The PDK used here is IHP SG13G2 with a modified .lib file: the timing, capacitance and power values were changed, while the .lef, .gds and wire RC files are unchanged. All results below are for the modified .lib, and differ from what the original PDK gives.

===== src/rtl/greater_than_pkg.sv =====
// Shared definitions for the greater_than comparator and its sweep engine:
// FSM state encoding, default sizing and the reference compare function.
package greater_than_pkg;

  typedef enum logic [1:0] {
    IDLE,
    SETTLE,
    SAMPLE,
    DONE
  } state_t;

  localparam int DEFAULT_W      = 2;
  localparam int DEFAULT_SETTLE = 2;

  // Operands are zero-extended by the caller, so any W up to 32 compares unsigned.
  function automatic logic gt_expected(input logic [31:0] a, input logic [31:0] b);
    return a > b;
  endfunction

endpackage


===== src/rtl/greater_than_sweeper.sv =====
// Closed-loop sweep engine: walks {a_out,b_out} through every operand pair,
// samples f_in after a settle window and tallies mismatches against a > b.
module greater_than_sweeper
  import greater_than_pkg::*;
#(
  parameter int W      = DEFAULT_W,
  parameter int SETTLE = DEFAULT_SETTLE
) (
  input  logic           clk,
  input  logic           rst_n,
  input  logic           start,
  output logic [W-1:0]   a_out,
  output logic [W-1:0]   b_out,
  input  logic           f_in,
  output logic           busy,
  output logic           done,
  output logic           pass,
  output logic [2*W:0]   err_count,
  output logic           fail_valid,
  output logic [W-1:0]   fail_a,
  output logic [W-1:0]   fail_b
);

  localparam int CW = (SETTLE > 1) ? $clog2(SETTLE) : 1;
  localparam logic [CW-1:0] CNT_LAST = CW'(SETTLE - 1);

  state_t          state;
  logic [2*W-1:0]  idx;
  logic [CW-1:0]   cnt;
  logic            mismatch;
  logic            last_vec;
  logic [2*W:0]    err_next;

  assign a_out    = idx[2*W-1:W];
  assign b_out    = idx[W-1:0];
  assign mismatch = f_in != gt_expected(32'(a_out), 32'(b_out));
  assign last_vec = &idx;
  assign err_next = err_count + {{(2*W){1'b0}}, mismatch};

  // The enum literal SETTLE is shadowed by the parameter, hence the package-qualified states.
  always_ff @(posedge clk or negedge rst_n) begin
    if (!rst_n) begin
      state      <= greater_than_pkg::IDLE;
      idx        <= '0;
      cnt        <= '0;
      err_count  <= '0;
      fail_valid <= 1'b0;
      fail_a     <= '0;
      fail_b     <= '0;
      busy       <= 1'b0;
      done       <= 1'b0;
      pass       <= 1'b0;
    end else begin
      case (state)
        greater_than_pkg::IDLE, greater_than_pkg::DONE: begin
          if (start) begin
            state      <= greater_than_pkg::SETTLE;
            idx        <= '0;
            cnt        <= '0;
            err_count  <= '0;
            fail_valid <= 1'b0;
            done       <= 1'b0;
            pass       <= 1'b0;
            busy       <= 1'b1;
          end
        end
        greater_than_pkg::SETTLE: begin
          if (cnt == CNT_LAST) begin
            state <= greater_than_pkg::SAMPLE;
          end else begin
            cnt <= cnt + 1'b1;
          end
        end
        greater_than_pkg::SAMPLE: begin
          err_count <= err_next;
          if (mismatch && !fail_valid) begin
            fail_valid <= 1'b1;
            fail_a     <= a_out;
            fail_b     <= b_out;
          end
          // pass uses err_next so the final vector's result is already included.
          if (last_vec) begin
            state <= greater_than_pkg::DONE;
            busy  <= 1'b0;
            done  <= 1'b1;
            pass  <= (err_next == '0);
          end else begin
            state <= greater_than_pkg::SETTLE;
            idx   <= idx + 1'b1;
            cnt   <= '0;
          end
        end
        default: state <= greater_than_pkg::IDLE;
      endcase
    end
  end

endmodule


===== config.mk =====
export PLATFORM = ihp-sg13g2
export DESIGN_NAME = greater_than_sweeper
export DESIGN_NICKNAME = d
export VERILOG_FILES = /design/src/rtl/greater_than_pkg.sv /design/src/rtl/greater_than_sweeper.sv
export SDC_FILE = /design/constraint.sdc
export NUM_CORES = 1
export LEC_CHECK = 0
export BUFFER_PORTS_ARGS = -buffer_cell sg13g2_buf_2
export CAP_MARGIN = 25
export CORE_UTILIZATION = 45
export DETAILED_ROUTE_END_ITERATION = 10
export LIB_FILES = /design/modified/sg13g2_stdcell_typ_1p20V_25C.lib
export PLACE_DENSITY_LB_ADDON = 0.1
export SLEW_MARGIN = 20
export SYNTH_ARGS = -nofsm -noshare
export SYNTH_HDL_FRONTEND = slang
export SYNTH_SLANG_ARGS = --single-unit

===== constraint.sdc =====
create_clock -name clk -period 1 [get_ports clk]
set_input_delay 0.1 -clock clk [delete_from_list [all_inputs] [get_ports clk]]
set_output_delay 0.1 -clock clk [all_outputs]
set_load 0.01 [all_outputs]

===== ihp-sg13g2_excerpts/config.mk =====
# Excerpt of ihp-sg13g2/config.mk
# The design's config.mk overrides what is set with ?=.
export DONT_USE_CELLS += \
sg13g2_lgcp_1 \
sg13g2_sighold \
sg13g2_slgcp_1 \
sg13g2_dfrbp_2
export IO_PLACER_V ?= Metal2
export IO_PLACER_H ?= Metal3
export MIN_ROUTING_LAYER    ?= Metal2
export MAX_ROUTING_LAYER    ?= Metal5

===== ihp-sg13g2_excerpts/tech.lef =====
# Excerpt of ihp-sg13g2/lef/sg13g2_tech.lef
LAYER Metal1
  TYPE ROUTING ;
  DIRECTION HORIZONTAL ;
  PITCH 0.42 ;
  WIDTH 0.16 ;
END Metal1
LAYER Metal2
  TYPE ROUTING ;
  DIRECTION VERTICAL ;
  PITCH 0.48 ;
  WIDTH 0.20 ;
END Metal2
LAYER Metal3
  TYPE ROUTING ;
  DIRECTION HORIZONTAL ;
  PITCH 0.42 ;
  WIDTH 0.20 ;
END Metal3
LAYER Metal4
  TYPE ROUTING ;
  DIRECTION VERTICAL ;
  PITCH 0.48 ;
  WIDTH 0.20 ;
END Metal4
LAYER Metal5
  TYPE ROUTING ;
  DIRECTION HORIZONTAL ;
  PITCH 0.42 ;
  WIDTH 0.20 ;
END Metal5
# Excerpt of ihp-sg13g2/lef/sg13g2_stdcell.lef
SITE CoreSite
  CLASS CORE ;
  SIZE 0.48 BY 3.78 ;
END CoreSite

===== ihp-sg13g2_excerpts/setRC.tcl =====
# Excerpt of ihp-sg13g2/setRC.tcl
# kohm/um and pF/um, for estimates until the routed wires are extracted.
set_layer_rc -layer Metal2 -resistance 2.53519E-03 -capacitance 1.69121E-04
set_layer_rc -layer Metal3 -resistance 1.54329E-03 -capacitance 1.82832E-04
set_layer_rc -layer Metal4 -resistance 6.31424E-04 -capacitance 1.66454E-04
set_layer_rc -layer Metal5 -resistance 6.84051E-04 -capacitance 8.57431E-05
set_wire_rc -signal -resistance 2.07259E-03 -capacitance 1.73072E-04
set_wire_rc -clock -resistance 2.48603E-03 -capacitance 1.44812E-04

===== ihp-sg13g2_excerpts/modified/cells.lib =====
/* modified .lib (not the original values) */
/* An excerpt, not the whole library; the values are the modified ones that the flow read. It holds,
   for a selection of cell families, the type with the most total area after synthesis of the first
   run. Some cells of the worst setup path after layout of the first run are included. Some of that
   path's arcs have their delay table, with only the index points near the path's slews and loads.
   Of an arc's conditions, only those that set its delay on the path are kept. Further tables are
   examples, with their first few index points only. Other cells, attributes and tables are omitted.
   */
/* /design/modified/sg13g2_stdcell_typ_1p20V_25C.lib (modified) */
library (sg13g2_stdcell_typ_1p20V_25C) {
  delay_model : table_lookup;
  capacitive_load_unit (1,pf);
  leakage_power_unit : "1pW";
  time_unit : "1ns";
  voltage_unit : "1V";
  nom_voltage : 1.2;
  power_lut_template (POWER_7x7ds1) {
    variable_1 : input_transition_time;
    variable_2 : total_output_net_capacitance;
  }
  lu_table_template (TIMING_DELAY_7x7ds1) {
    variable_1 : input_net_transition;
    variable_2 : total_output_net_capacitance;
  }
  power_lut_template (passive_POWER_7x1ds1) {
    variable_1 : input_transition_time;
  }
  cell (sg13g2_a21o_1) {
    area : 12.7008;
    cell_leakage_power : 91.8117;
    pin (X) {
      direction : "output";
      function : "((A1*A2)+B1)";
      timing () {
        related_pin : "A2";
        timing_sense : positive_unate;
        timing_type : combinational;
        when : "!B1";
        cell_fall (TIMING_DELAY_7x7ds1) {
          index_1 ("0.0186, 0.0966, 0.174");
          index_2 ("0.001, 0.0234");
          values ( \
            "0.125691, 0.206291", \
            "0.164755, 0.246177", \
            "0.191941, 0.275084" \
          );
        }
      }
    }
    pin (A1) {
      direction : "input";
      capacitance : 0.00233712;
    }
    pin (A2) {
      direction : "input";
      capacitance : 0.00241431;
    }
    pin (B1) {
      direction : "input";
      capacitance : 0.0022632;
    }
  }
  cell (sg13g2_a21oi_2) {
    area : 14.5152;
    pin (Y) {
      direction : "output";
      function : "!((A1*A2)+B1)";
      timing () {
        related_pin : "A1";
        timing_sense : negative_unate;
        timing_type : combinational;
        cell_rise (TIMING_DELAY_7x7ds1) {
          index_1 ("0.0186, 0.0966");
          index_2 ("0.001, 0.0468");
          values ( \
            "0.0533615, 0.22315", \
            "0.0841224, 0.263616" \
          );
        }
      }
    }
    pin (A1) {
      direction : "input";
      capacitance : 0.00499921;
    }
    pin (A2) {
      direction : "input";
      capacitance : 0.00522904;
    }
    pin (B1) {
      direction : "input";
      capacitance : 0.00485049;
    }
  }
  cell (sg13g2_and2_1) {
    area : 9.072;
    cell_leakage_power : 129.353;
    pin (X) {
      direction : "output";
      function : "(A*B)";
      timing () {
        related_pin : "A";
        timing_sense : positive_unate;
        timing_type : combinational;
        cell_rise (TIMING_DELAY_7x7ds1) {
          index_1 ("0.0186, 0.0966, 0.174");
          index_2 ("0.001, 0.0234");
          values ( \
            "0.0563529, 0.11482", \
            "0.0837141, 0.143008", \
            "0.101669, 0.161666" \
          );
        }
      }
    }
    pin (A) {
      direction : "input";
      capacitance : 0.00241543;
    }
    pin (B) {
      direction : "input";
      capacitance : 0.00240931;
    }
  }
  cell (sg13g2_buf_1) {
    area : 7.2576;
    cell_leakage_power : 72.8092;
    pin (X) {
      direction : "output";
      function : "A";
      timing () {
        related_pin : "A";
        timing_sense : positive_unate;
        timing_type : combinational;
        cell_rise (TIMING_DELAY_7x7ds1) {
          index_1 ("0.0186, 0.0966, 0.174");
          index_2 ("0.001, 0.0234, 0.039");
          values ( \
            "0.0347906, 0.0807205, 0.111224", \
            "0.058082, 0.10446, 0.135012", \
            "0.0726516, 0.119545, 0.15004" \
          );
        }
      }
    }
    pin (A) {
      direction : "input";
      capacitance : 0.00183335;
    }
  }
  cell (sg13g2_dfrbpq_1) {
    area : 48.9888;
    cell_leakage_power : 311.415;
    pin (Q) {
      direction : "output";
      function : "IQ";
      timing () {
        related_pin : "CLK";
        timing_sense : non_unate;
        timing_type : rising_edge;
        cell_rise (TIMING_DELAY_7x7ds1) {
          index_1 ("0.0186, 0.0966, 0.174");
          index_2 ("0.0234, 0.039");
          values ( \
            "0.163951, 0.196005", \
            "0.192179, 0.224319", \
            "0.211085, 0.243217" \
          );
        }
      }
    }
    pin (CLK) {
      direction : "input";
      capacitance : 0.00310204;
      internal_power () {
        rise_power (passive_POWER_7x1ds1) {
          index_1 ("0.0186, 0.0966");
          values ( \
            "0.0115991, 0.0111935" \
          );
        }
      }
    }
    pin (D) {
      direction : "input";
      capacitance : 0.00158997;
    }
    pin (RESET_B) {
      direction : "input";
      capacitance : 0.00569706;
    }
    ff (IQ,IQN) {
      clear : "RESET_B'";
      clocked_on : "CLK";
      next_state : "D";
    }
  }
  cell (sg13g2_inv_1) {
    area : 5.4432;
    cell_leakage_power : 64.8933;
    pin (Y) {
      direction : "output";
      function : "!(A)";
      timing () {
        related_pin : "A";
        timing_sense : negative_unate;
        timing_type : combinational;
        cell_rise (TIMING_DELAY_7x7ds1) {
          index_1 ("0.0186, 0.0966");
          index_2 ("0.001, 0.0234, 0.039");
          values ( \
            "0.0195365, 0.0806521, 0.12173", \
            "0.0378417, 0.12101, 0.163725" \
          );
        }
      }
    }
    pin (A) {
      direction : "input";
      capacitance : 0.00338359;
    }
  }
  cell (sg13g2_mux2_1) {
    area : 18.144;
    cell_leakage_power : 184.754;
    pin (X) {
      direction : "output";
      function : "(!S*A0)+(S*A1)";
      internal_power () {
        related_pin : "S";
        rise_power (POWER_7x7ds1) {
          index_1 ("0.0186, 0.0966, 0.174");
          index_2 ("0.001, 0.0234");
          values ( \
            "0.00744295, 0.00775504", \
            "0.00736805, 0.00766432", \
            "0.00734247, 0.00758068" \
          );
        }
      }
    }
    pin (A0) {
      direction : "input";
      capacitance : 0.00280836;
    }
    pin (A1) {
      direction : "input";
      capacitance : 0.00291346;
    }
    pin (S) {
      direction : "input";
      capacitance : 0.00510081;
    }
  }
  cell (sg13g2_mux2_2) {
    area : 19.9584;
    pin (X) {
      direction : "output";
      function : "(!S*A0)+(S*A1)";
      timing () {
        related_pin : "S";
        timing_sense : negative_unate;
        timing_type : combinational;
        when : "(A0 * !A1)";
        cell_fall (TIMING_DELAY_7x7ds1) {
          index_1 ("0.0186, 0.0966");
          index_2 ("0.001, 0.0468, 0.078");
          values ( \
            "0.183954, 0.274337, 0.318078", \
            "0.222315, 0.312987, 0.356503" \
          );
        }
      }
    }
    pin (A0) {
      direction : "input";
      capacitance : 0.0027998;
    }
    pin (A1) {
      direction : "input";
      capacitance : 0.00290402;
    }
    pin (S) {
      direction : "input";
      capacitance : 0.0050926;
    }
  }
  cell (sg13g2_nand2_1) {
    area : 7.2576;
    cell_leakage_power : 71.4961;
    pin (Y) {
      direction : "output";
      function : "!(A*B)";
    }
    pin (A) {
      direction : "input";
      capacitance : 0.00288593;
    }
    pin (B) {
      direction : "input";
      capacitance : 0.00297812;
    }
  }
  cell (sg13g2_nand2b_1) {
    area : 9.072;
    pin (Y) {
      direction : "output";
      function : "!(!A_N*B)";
      timing () {
        related_pin : "B";
        timing_sense : negative_unate;
        timing_type : combinational;
        cell_fall (TIMING_DELAY_7x7ds1) {
          index_1 ("0.0186, 0.0966, 0.174");
          index_2 ("0.001, 0.0234, 0.039");
          values ( \
            "0.0261202, 0.0914291, 0.135559", \
            "0.0422067, 0.115897, 0.160664", \
            "0.0520439, 0.137193, 0.184192" \
          );
        }
      }
    }
    pin (A_N) {
      direction : "input";
      capacitance : 0.00224218;
    }
    pin (B) {
      direction : "input";
      capacitance : 0.00302537;
    }
  }
  cell (sg13g2_nor2_1) {
    area : 7.2576;
    cell_leakage_power : 82.9235;
    pin (Y) {
      direction : "output";
      function : "!(A+B)";
      timing () {
        related_pin : "A";
        timing_sense : negative_unate;
        timing_type : combinational;
        cell_rise (TIMING_DELAY_7x7ds1) {
          index_1 ("0.0186, 0.0966, 0.174");
          index_2 ("0.001, 0.0234, 0.039");
          values ( \
            "0.0364947, 0.150438, 0.228546", \
            "0.0570812, 0.177515, 0.255885", \
            "0.0682672, 0.201141, 0.280511" \
          );
        }
      }
    }
    pin (A) {
      direction : "input";
      capacitance : 0.00276702;
    }
    pin (B) {
      direction : "input";
      capacitance : 0.00265634;
    }
  }
  cell (sg13g2_o21ai_1) {
    area : 9.072;
    cell_leakage_power : 86.1152;
    pin (Y) {
      direction : "output";
      function : "!((A1+A2)*B1)";
      timing () {
        related_pin : "A1";
        timing_sense : negative_unate;
        timing_type : combinational;
        cell_rise (TIMING_DELAY_7x7ds1) {
          index_1 ("0.0186, 0.0966, 0.174");
          index_2 ("0.001, 0.0234, 0.039");
          values ( \
            "0.062831, 0.210209, 0.311125", \
            "0.0896274, 0.24067, 0.341852", \
            "0.107051, 0.266739, 0.368291" \
          );
        }
      }
      internal_power () {
        related_pin : "B1";
        rise_power (POWER_7x7ds1) {
          index_1 ("0.0186, 0.0966, 0.174");
          index_2 ("0.001, 0.0234, 0.039");
          values ( \
            "0.00138091, 0.00179967, 0.00179346", \
            "0.00125586, 0.00160722, 0.00163899", \
            "0.00137676, 0.00148926, 0.00160045" \
          );
        }
      }
    }
    pin (A1) {
      direction : "input";
      capacitance : 0.00266352;
    }
    pin (A2) {
      direction : "input";
      capacitance : 0.00263907;
    }
    pin (B1) {
      direction : "input";
      capacitance : 0.00253561;
    }
  }
  cell (sg13g2_or4_1) {
    area : 14.5152;
    cell_leakage_power : 93.0817;
    pin (X) {
      direction : "output";
      function : "(A+B+C+D)";
      timing () {
        related_pin : "A";
        timing_sense : positive_unate;
        timing_type : combinational;
        cell_rise (TIMING_DELAY_7x7ds1) {
          index_1 ("0.0186, 0.0966, 0.174");
          index_2 ("0.001, 0.0234, 0.039");
          values ( \
            "0.0628215, 0.127588, 0.16868", \
            "0.102886, 0.16751, 0.208616", \
            "0.130571, 0.196343, 0.2373" \
          );
        }
      }
    }
    pin (A) {
      direction : "input";
      capacitance : 0.00251021;
    }
    pin (B) {
      direction : "input";
      capacitance : 0.00242224;
    }
    pin (C) {
      direction : "input";
      capacitance : 0.00239046;
    }
    pin (D) {
      direction : "input";
      capacitance : 0.00231082;
    }
  }
  cell (sg13g2_xnor2_1) {
    area : 14.5152;
    cell_leakage_power : 130.494;
    pin (Y) {
      direction : "output";
      function : "!(A^B)";
    }
    pin (A) {
      direction : "input";
      capacitance : 0.00477852;
    }
    pin (B) {
      direction : "input";
      capacitance : 0.00432506;
    }
  }
  cell (sg13g2_xor2_1) {
    area : 14.5152;
    pin (X) {
      direction : "output";
      function : "(A^B)";
      timing () {
        related_pin : "B";
        timing_sense : positive_unate;
        timing_type : combinational;
        when : "!A";
        cell_rise (TIMING_DELAY_7x7ds1) {
          index_1 ("0.0186, 0.0966");
          index_2 ("0.001, 0.0234, 0.039");
          values ( \
            "0.0538983, 0.14641, 0.210396", \
            "0.0764467, 0.170522, 0.23505" \
          );
        }
      }
    }
    pin (A) {
      direction : "input";
      capacitance : 0.00488348;
    }
    pin (B) {
      direction : "input";
      capacitance : 0.00436527;
    }
  }
}

(results with the modified .lib)
# After elaboration in Yosys (flattened, before gate mapping)
# Cells that the tools add are included.
# classes
add_sub_neg,3
multipliers,0
div,0
order_cmp,1
eq_ne,9
shift,0
mux,22
bitwise_logic,0
n_reduce_logical,14
# ops
operator,n
$ne A2 B2 Y1 const B,5
$pmux W5 S2,1
$reduce_and A3 Y1,3
$mux W1,8
$mux W4,2
$pmux W1 S2,4
$pmux W4 S2,1
$reduce_and A2 Y1,4
$mux W2,3
$pmux W2 S3,1
$add A5 B1 Y5,1
$logic_not A5 Y1,1
$mux W5,1
$add A4 B1 Y4 const B,1
$eq A2 B2 Y1 const B,2
$reduce_and A4 Y1,1
$pmux W1 S3,1
$eq A2 B1 Y1 const B,1
$gt A2 B2 Y1,1
$logic_not A2 Y1,1
$reduce_bool A2 Y1,1
$reduce_or A2 Y1,1
$add A1 B1 Y1 const B,1
$logic_and A1 B1 Y1,1
2 further kinds,2
# totals
register_bits,20
latch_bits,0
ram_bits,0
romBits,0
inputBits,4
output_inout_bits,17
word_cells,59
mem_count,0

# Logic depth before layout (Yosys ltp)
# Gate-level depths: netlist of the first run.
# depth
depth_word,6
ltp_mapped,7
depth_no_buf,5

# Worst setup path after synthesis of the first run
# OpenSTA, ideal clock, no wires.
# synth_path
path_type,register to register
from,register idx[0]
to,register pass
setup_time_ns,0.090
arrival_time_ns,0.839
setup_slack_ns,0.071
stages_incl_launch_ff,6
path_buffers,0
synth_period_minus_slack_ns,0.929
cell_sequence,dfrbpq_1 > nand2b_1 > a21oi_2 > xor2_1 > mux2_2 > a21o_1
# synth_between
elab_chain_cells,6
word_cells_on_any_way,9
classes_between,1 x add/sub; 1 x order compare; 2 x eq/ne; 2 x mux; 3 x reduce/logical
# synth_lines
item,line_no,source
from (decl),greater_than_sweeper.sv:28,logic [2*W-1:0] idx;
from (signal assigned),greater_than_sweeper.sv:89,idx <= idx + 1'b1;
$gt A2 B2 Y1,greater_than_pkg.sv:17,return a > b;
$ne A1 B1 Y1,greater_than_sweeper.sv:36,"assign mismatch = f_in != gt_expected(32'(a_out), 32'(b_out));"
$add A5 B1 Y5,greater_than_sweeper.sv:38,"assign err_next = err_count + {{(2*W){1'b0}}, mismatch};"
$logic_not A5 Y1,greater_than_sweeper.sv:86,pass <= (err_next == '0);
$mux W1,greater_than_sweeper.sv:82,if (last_vec) begin
$pmux W1 S2,greater_than_sweeper.sv:54,case (state)
to (signal assigned),greater_than_sweeper.sv:86,
to (decl),greater_than_sweeper.sv:17,"output logic pass,"
# Several ways; a longest one is shown, not always the timed one. The select of a mux whose other input is x is not followed.
# A chain may end at the register's enable or synchronous reset.

# Worst setup path in the final report of the first run
# layout_path
from,register idx[3]
to,register pass
# Same word-level chain as after synthesis.

# The excerpt's cells in the synthesized netlist of the first run
# synth_cell_usage
cell,n,total_area_um2
dfrbpq_1,20,979.8
o21ai_1,14,127.0
mux2_1,5,90.7
nand2_1,10,72.6
a21o_1,5,63.5
nor2_1,7,50.8
inv_1,9,49.0
nand2b_1,5,45.4
and2_1,4,36.3
buf_1,4,29.0
or4_1,2,29.0
mux2_2,1,20.0
a21oi_2,1,14.5
xnor2_1,1,14.5
xor2_1,1,14.5
other types (10),23,239.4
all cells,112,1876.0

# Worst setup path after layout of the first run, arc by arc
# Extracted parasitics: loads include the wires, and delays are computed at the effective capacitance, not at the whole load.
# layout_launch
path_type,register to register
launch_clock_arrival_ns,0.1307
# layout_arcs
cell,pins,edges,input_wire_delay_ns,in_slew_ns,fanout,output_load_pF,arc_delay_ns
dfrbpq_1,CLK->Q,rise->rise,0.0000,0.0432,6,0.0289,0.1841
nand2b_1,B->Y,rise->fall,0.0001,0.0910,1,0.0058,0.0566
a21oi_2,A1->Y,fall->rise,0.0000,0.0362,2,0.0109,0.0974
xor2_1,B->X,rise->rise,0.0001,0.0872,3,0.0134,0.1257
mux2_2,S->X,rise->fall,0.0002,0.0962,1,0.0054,0.2308
a21o_1,A2->X,fall->fall,0.0001,0.0459,1,0.0024,0.1443
# layout_capture
arrival_time_ns,0.9700
required_ns,1.0466
setup_slack_ns,0.0766

(results with the modified .lib)
==> flow_summary.yaml, run 1 <==
worst_hold_path:
  worstHoldPathType: "primary input to async pin"
sta:
  finalMaxSlewViolations: 0
  finalCriticalPeriod_ns: 0.9234
  rsz0062_at_grt: "no"
  setup_viol: 0
  worst_slack_ns: 0.07658
  post-route-period-util_pct: 92.34
  worst-slew-pin-transition_ns: 0.2118
  drv_fanout: 0
  timing.slew.headroom_pct: 91.55
  whs_ns: 0.1075
  clock.fmax_mhz: 1083
  setup_tns_ns: 0
  skew_ns: 0.004703
  finalHoldViolations: 0
global_route:
  grt_start_max_net_pins: 9
  track_usage_pct: 5.199
  grt_first_pass_wirelength_um: 5414
  antenna_found_initial: 0
  grt_pass1_vias: 911
  overflow: 0
finish:
  fillers: 229
  diodes: 0
  fin_nets: 150
  final_cell_area_um2: 2154
  drive_above_1_share_pct: 20.14
  area_growth_pct: 14.80
outcome:
  status: "finished clean"
worst_setup_path:
  r2r_end: "pass"
  crit_path_top_delay_cell: "mux2_2"
  worst_path_largest_cell_delay_ns: 0.23
  cp-end-kind: "register"
  r2r_cells: 5
  crit_chain: "nand2b_1 -> a21oi_2 -> xor2_1 -> mux2_2 -> a21o_1"
  cp.arrival_ns: 0.97
  r2r_start: "idx[3]"
  crit_path_start: "idx[3]"
  required_ns: 1.05
  crit_end: "pass"
  reg2reg_setup_slack_ns: 0.08
  crit_path_start_kind: "register"
  path_max_fanout: 6
  worstSetupPathType: "register to register"
yosys:
  avgSynthCellArea_um2: 16.75
  ys_warn_count: 1
  synth.yosys.seq_area_share_pct: 52.23
  synth_cell_types: 25
  netlist_instances: 112
  syn-num-nets: 116
  synth_area_um2: 1876
  synth_seq_cells: 20
floorplan:
  dieArea_um2: 9914
  ios: 21
  core_area_um2: 3861
  tapCellCount: 0
  die_w_um: 99.57
  core.rowCount: 16
  initial_utilization_pct: 48.59
  fp.dieH_um: 99.57
routing:
  first_iter_violations: 42
  drc: 0
  vias_per_cell: 6.028
  postRouteAntennaNets: 0
  num_vias: 868
  wl_per_cell_um: 23.21
  drt_pass1_iterations: 4
  routed_wl_um: 3342
clock_tree:
  holdBufCountCts: 0
  clock_latency_ns: 0.13
  cts-htree-levels: 2
  postCtsSetupBuffers: 0
  cts_buffers: 5
  clock-sinks: 20
  cts_resized: 0
  tritoncts: "done"
  clkTransAtPathRegs_ns: 0.04
  clock_path_buffers: 2
  clock-root-buffer: "buf_2"
power:
  power.internal_w: 0.001832
  p_clk_share_pct: 10.8
  swShare_pct: 26.23
  p_seq_share_pct: 62.8
  ir_drop_v: 0.009639
  p_switching_w: 0.0006513
  power_density_nw_per_um2: 1153
  leakagePower_nw: 81.02
  comb_power_share_pct: 26.4
placement:
  gp_congestion: 0.4727
  hpwl_um: 2633
  dpl_cell_area_um2: 2108
  dp_slack_ns: 0.08008
  io_buffers: 20
run:
  cap_viol_max_count: 0
[per-layer routing]
metal / GRT usage, % / routed length, um / up-vias
Metal1: - / - / 469
Metal2: 13.03 / 1706 / 376
Metal3: 8.317 / 1521 / 23
Metal4: 0 / 114 / 0
Metal5: 0 / 0 / -
[cells in the final DEF, fill, tap and decap left out, drive strengths merged, types with 3 or more instances in the layout]
cell	instances
nand2	10
o21ai	14
mux2	6
buf	36
a21oi	4
and2	4
nor2b	4
nand3	6
inv	9
nor2	7
nand2b	5
a22oi	3
a21o	5
dfrbpq	20
[worst min path at each step]
stage               slack [ns]  cells past startpoint       end
detailed placement        0.21                      2      busy
global placement          0.21                      2      busy
global route              0.09                      1  state[0]
finish                    0.11                      1  state[0]
floorplan                 0.17                      0      busy
CTS                       0.10                      1  state[0]
[flip-flops by register name, summed over array words and instances (netlist names)]
name,cells
fail_a,2
pass,1
err_count,5
cnt,1
state,2
fail_valid,1
busy,1
fail_b,2
done,1
idx,4
[worst max-delay path: cells and delay by family, from the launching register on]
kind             cells  cell delay [ns]
multiplexers         1             0.23
XOR/XNOR             1             0.13
flip-flops           1             0.18
AO/OA/AOI/OAI        2             0.24
AND/OR/NAND/NOR      1             0.06
[logic make-up (layout without fill, tap and decap cells)]
| kind of cell | after synthesis | in the layout | synth area share, % |
|---|---|---|---|
| mux | 6 | 6 | 5.900 |
| flops | 20 | 20 | 52.23 |
| simple gates | 44 | 44 | 21.28 |
| buf+inv | 13 | 45 | 4.159 |
| compound gates | 27 | 27 | 14.89 |
| xor+xnor | 2 | 2 | 1.547 |
[through the flow]
stage          total power (W)  util [%]  instances
6_report              0.002484     55.78        144
5_1_grt               0.002624     55.78        144
4_1_cts               0.002502     55.78        144
3_5_place_dp          0.002239     54.61        139
3_3_place_gp          0.002228     54.61        139
2_1_floorplan         0.001963         -        112
[final cells by class]
type	instances	area, um2	share of cell area (%)
sequential	20	979.8	45.49
multi-input combinational	79	818.3	37.99
timing repair buffer	31	261.3	12.13
inverter	9	48.99	2.275
clock buffer	5	45.36	2.106
[Yosys cell counts]
cell	n	share of area (%)
nand3_1	6	2.9
nand2_1	10	3.9
inv_1	9	2.6
mux2_1	5	4.8
nor2b_1	2	0.97
xnor2_1	1	0.77
dfrbpq_1	20	52
nor2_1	7	2.7
mux2_2	1	1.1
and2_1	4	1.9
nand4_1	1	0.58
a22oi_1	3	1.7
xor2_1	1	0.77
nand3b_1	2	1.4
a221oi_1	1	0.77
or2_1	1	0.48
a21oi_1	3	1.5
or4_1	2	1.5
nand2b_1	5	2.4
a21oi_2	1	0.77
nor2b_2	2	1.4
o21ai_1	14	6.8
buf_1	4	1.5
a21o_1	5	3.4
nor4_1	2	1.2
[power groups by stage]
stage,Combinational (W),Sequential [W],Clock [W]
global route,0.000738,0.00158,0.000309
finish,0.000656,0.00156,0.000267
detailed placement,0.000665,0.00157,0
floorplan,0.000395,0.00157,0
global placement,0.000660,0.00157,0
CTS,0.000668,0.00156,0.000274
No activity file was read; power rests on OpenSTA's default activity.
==> inputs of run 2 (changes only) <==
Settings changed: CELL_PAD_IN_SITES_DETAIL_PLACEMENT set to 1, CELL_PAD_IN_SITES_GLOBAL_PLACEMENT set to 2, CORE_UTILIZATION 45 to 39.
Clock period 1 ns to 1.1 ns, I/O delays scaled along.
(results with the modified .lib)
==> flow_summary.yaml, run 2 (synthesis gave the netlist of run 1 again) <==
worst_setup_path:
  cp.arrival_ns: 1.03
  critPathTopFamily: "simple AND/OR/NAND/NOR gates"
  cp-end-kind: "register"
  path_max_fanout: 6
  required_ns: 1.13
  critical_path_buf_inv_count: 0
  crit_path_top_delay_cell: "mux2_1"
  crit_path_start_kind: "register"
  crit_chain: "nand2b_1 -> a21oi_2 -> xor2_1 -> nand3b_1 -> mux2_1"
  worstSetupPathType: "register to register"
  worst_path_largest_cell_delay_ns: 0.20
placement:
  io_buffers: 20
  dpl_cell_area_um2: 2087
  place_inst: 136
  hpwl_um: 2814
  gp_congestion: 0.4850
routing:
  drc: 0
  routed_wl_um: 3587
  wl_per_cell_um: 25.44
  drt_pass1_iterations: 3
  num_vias: 850
  postRouteAntennaNets: 0
  vias_per_cell: 6.028
  first_iter_violations: 21
power:
  ir_drop_v: 0.005057
  leakagePower_nw: 98.21
  power_density_nw_per_um2: 1059
floorplan:
  tapCellCount: 0
  ios: 21
  fp.dieH_um: 104.4
  initial_utilization_pct: 42.53
  core.rowCount: 17
  dieArea_um2: 10890
  core_area_um2: 4411
  die_w_um: 104.4
sta:
  rsz0062_at_grt: "no"
  setup_viol: 0
  skew_ns: 0.005452
  clock.fmax_mhz: 1009
  worst-slew-pin-transition_ns: 0.2018
  finalCriticalPeriod_ns: 0.9916
  finalMaxSlewViolations: 0
  finalHoldViolations: 0
  setup_tns_ns: 0
  drv_fanout: 0
  post-route-period-util_pct: 90.14
  timing.slew.headroom_pct: 91.95
clock_tree:
  tritoncts: "done"
  cts-htree-levels: 2
  cts_buffers: 5
  clock_path_buffers: 2
  clock_latency_ns: 0.13
  postCtsSetupBuffers: 0
  clock-sinks: 20
  clkTransAtPathRegs_ns: 0.04
  clock-root-buffer: "buf_2"
  holdBufCountCts: 0
  cts_resized: 0
global_route:
  overflow: 0
  antenna_found_initial: 0
  grt_start_max_net_pins: 9
  grt_pass1_vias: 965
  track_usage_pct: 4.903
  grt_first_pass_wirelength_um: 5781
finish:
  multi_input_area_um2: 818.3
  area_growth_pct: 13.64
  largest_register: "err_count"
  fin_nets: 147
  layout_commonest_cell: "buf_2"
  drive_above_1_share_pct: 20.57
  seq_area_um2: 979.8
  finish.utilization_pct: 48.33
  layout_common_cells: "buf_2 (25), dfrbpq_1 (20), o21ai_1 (14), nand2_1 (10), inv_1 (9)"
  fillers: 311
  fin_cells: 141
  diodes: 0
  final_cell_area_um2: 2132
  top_regs: "err_count: 5 flops, idx: 4 flops"
  largest_reg_flops: 5
run:
  cap_viol_max_count: 0
worst_hold_path:
  worstHoldPathType: "primary input to async pin"
outcome:
  status: "finished clean"
## run 2: cell count changes in the layout (fill, tap and decap cells not counted)
cell and delta:
buf_1 -3
## run 2: metrics by stage
stage | worst slack, ns | hold slack, ns | power (W)
floorplan | 0.1709 | 0.1818 | 0.001784
global placement | 0.1443 | 0.2133 | 0.002021
detailed placement | 0.1168 | 0.2213 | 0.002036
CTS | 0.09677 | 0.1449 | 0.002281
global route | 0.01191 | 0.1345 | 0.002403
finish | 0.1084 | 0.1468 | 0.002258
## run 2: path summary, 6_finish.rpt
kind	cells after the start	slack (ns)	end	from
worst max-delay path	5	0.11	fail_b[1]	idx[3]
worst min-delay path	1	0.15	done	rst_n
worst max register to register	5	0.11	fail_b[1]	idx[3]
worst min register to register	2	0.23	busy	busy
max in group asynchronous	2	0.73	fail_valid	rst_n
min in group clk	3	0.16	state[0]	start
## run 2: final cells by class
cell class	instances	share of cell area (%)
multi-input cells	79	38.38
flip-flops and latches	20	45.96
clock buffers	5	2.128
repair buffers	28	11.23
inverters	9	2.298
## run 2: per-layer routing
| metal | up-vias | routed length [um] | GRT usage, % | share of wire [%] |
|---|---|---|---|---|
| Metal3 | 2 | 1764 | 8.512 | 49 |
| Metal5 | - | 0 | 0 | 0 |
| Metal1 | 459 | - | - | - |
| Metal4 | 0 | 3 | 0 | 0.084 |
| Metal2 | 389 | 1818 | 11.43 | 51 |
## run 2: power breakdown
group / internal (W) / switching [W]
Sequential: 0.00131 / 0.000116
Combinational: 0.000257 / 0.000329
Clock: 0.0000885 / 0.000154
==> inputs of run 3 (changes only) <==
Settings changed: CELL_PAD_IN_SITES_DETAIL_PLACEMENT 1 to unset, CELL_PAD_IN_SITES_GLOBAL_PLACEMENT 2 to unset, CORE_UTILIZATION 39 to 45, PLACE_DENSITY set to 0.66, PLACE_DENSITY_LB_ADDON 0.1 to unset.
(results with the modified .lib)
==> flow_summary.yaml, run 3 (synthesis gave the netlist of run 1 again) <==
outcome:
  status: "finished clean"
finish:
  drive_above_1_share_pct: 20.42
  fillers: 227
  multi_input_area_um2: 818.3
  layout_commonest_cell: "buf_2"
  finish.utilization_pct: 55.40
  fin_nets: 148
  layout_common_cells: "buf_2 (25), dfrbpq_1 (20), o21ai_1 (14), nand2_1 (10)"
  seq_area_um2: 979.8
  area_growth_pct: 14.02
  top_regs: "err_count: 5 flops, idx: 4 flops"
  largest_register: "err_count"
  largest_reg_flops: 5
  diodes: 0
clock_tree:
  cts_resized: 0
  holdBufCountCts: 0
  cts_buffers: 5
  clkTransAtPathRegs_ns: 0.04
  tritoncts: "done"
  clock_latency_ns: 0.13
  clock-sinks: 20
  clock_path_buffers: 2
  clock-root-buffer: "buf_2"
  cts-htree-levels: 2
  postCtsSetupBuffers: 0
sta:
  finalMaxSlewViolations: 0
  finalCriticalPeriod_ns: 1.009
  timing.slew.headroom_pct: 92.02
  post-route-period-util_pct: 91.71
  drv_fanout: 0
  skew_ns: 0.003518
  rsz0062_at_grt: "no"
  setup_viol: 0
  worst_slack_ns: 0.09123
  worst-slew-pin-transition_ns: 0.2002
  clock.fmax_mhz: 991.3
  setup_tns_ns: 0
  finalHoldViolations: 0
global_route:
  overflow: 0
  grt_first_pass_wirelength_um: 5508
  track_usage_pct: 5.384
  grt_start_max_net_pins: 9
  antenna_found_initial: 0
  grt_pass1_vias: 911
worst_setup_path:
  cp.arrival_ns: 1.06
  path_max_fanout: 8
  required_ns: 1.15
  worstSetupPathType: "register to register"
  cp-end-kind: "register"
  crit_path_top_delay_cell: "mux2_2"
  worst_path_largest_cell_delay_ns: 0.25
  crit_chain: "nand2b_1 -> a21oi_2 -> xor2_1 -> mux2_2 -> a21o_1"
  crit_path_start_kind: "register"
floorplan:
  fp.dieH_um: 99.57
  core_area_um2: 3861
  dieArea_um2: 9914
  ios: 21
  initial_utilization_pct: 48.59
  core.rowCount: 16
  tapCellCount: 0
  die_w_um: 99.57
routing:
  routed_wl_um: 3359
  postRouteAntennaNets: 0
  drt_pass1_iterations: 4
  num_vias: 884
  first_iter_violations: 52
  wl_per_cell_um: 23.65
  drc: 0
  vias_per_cell: 6.225
placement:
  io_buffers: 20
  gp_congestion: 0.4718
  hpwl_um: 2547
  dp_slack_ns: 0.1001
power:
  leakagePower_nw: 81.99
  power_density_nw_per_um2: 1052
  finalPower_w: 0.002249
  ir_drop_v: 0.005024
worst_hold_path:
  worstHoldPathType: "primary input to async pin"
run:
  cap_viol_max_count: 0
## run 3: cell types whose count changed in the layout (fill, tap and decap cells not counted), sizes merged
| cell | change |
|---|---|
| buf | +1 |
## run 3: where the power goes
group	switching (W)	total, W	internal (W)
combinational	0.000318	0.000574	0.000256
clock	0.000154	0.000242	0.0000884
sequential	0.000119	0.00143	0.00131
## run 3: worst max-delay path, delay by kind of cell (launching register included)
family	cells	cell delay (ns)
AOI/OAI and AO/OA	2	0.26
xor gates and xnor gates	1	0.17
DFF	1	0.17
muxes	1	0.25
and+or+nand+nor	1	0.07
## run 3: area by class of cell
class,instances,share of cell area [%]
repair buffers,29,11.54
clock buffers,5,2.120
inverters,9,2.290
multi-input cells,79,38.25
flip-flops and latches,20,45.80
## run 3: per-layer routing
| metal | global-route usage [%] | up-vias | wire length [um] |
|---|---|---|---|
| Metal5 | 0 | - | 0 |
| Metal4 | 0 | 0 | 130 |
| Metal3 | 8.241 | 18 | 1497 |
| Metal2 | 13.99 | 401 | 1732 |
| Metal1 | - | 465 | - |
## run 3: final timing paths
check | slack, ns | cells after the start | startpoint | endpoint
worst max-delay path | 0.09 | 5 | idx[0] | pass
worst min-delay path | 0.13 | 1 | rst_n | state[1]
min in group clk | 0.15 | 3 | start | state[0]
max in group asynchronous | 0.69 | 3 | rst_n | fail_valid
worst min register to register | 0.23 | 2 | busy | busy
worst max register to register | 0.09 | 5 | idx[0] | pass
## run 3: per-stage QoR
step / std cells / hold WS, ns / cell area (um2)
floorplan: 112 / 0.1818 / 1876
global placement: 137 / 0.2167 / 2094
detailed placement: 137 / 0.2194 / 2094
CTS: 142 / 0.1242 / 2139
global route: 142 / 0.1180 / 2139
finish: 142 / 0.1283 / 2139
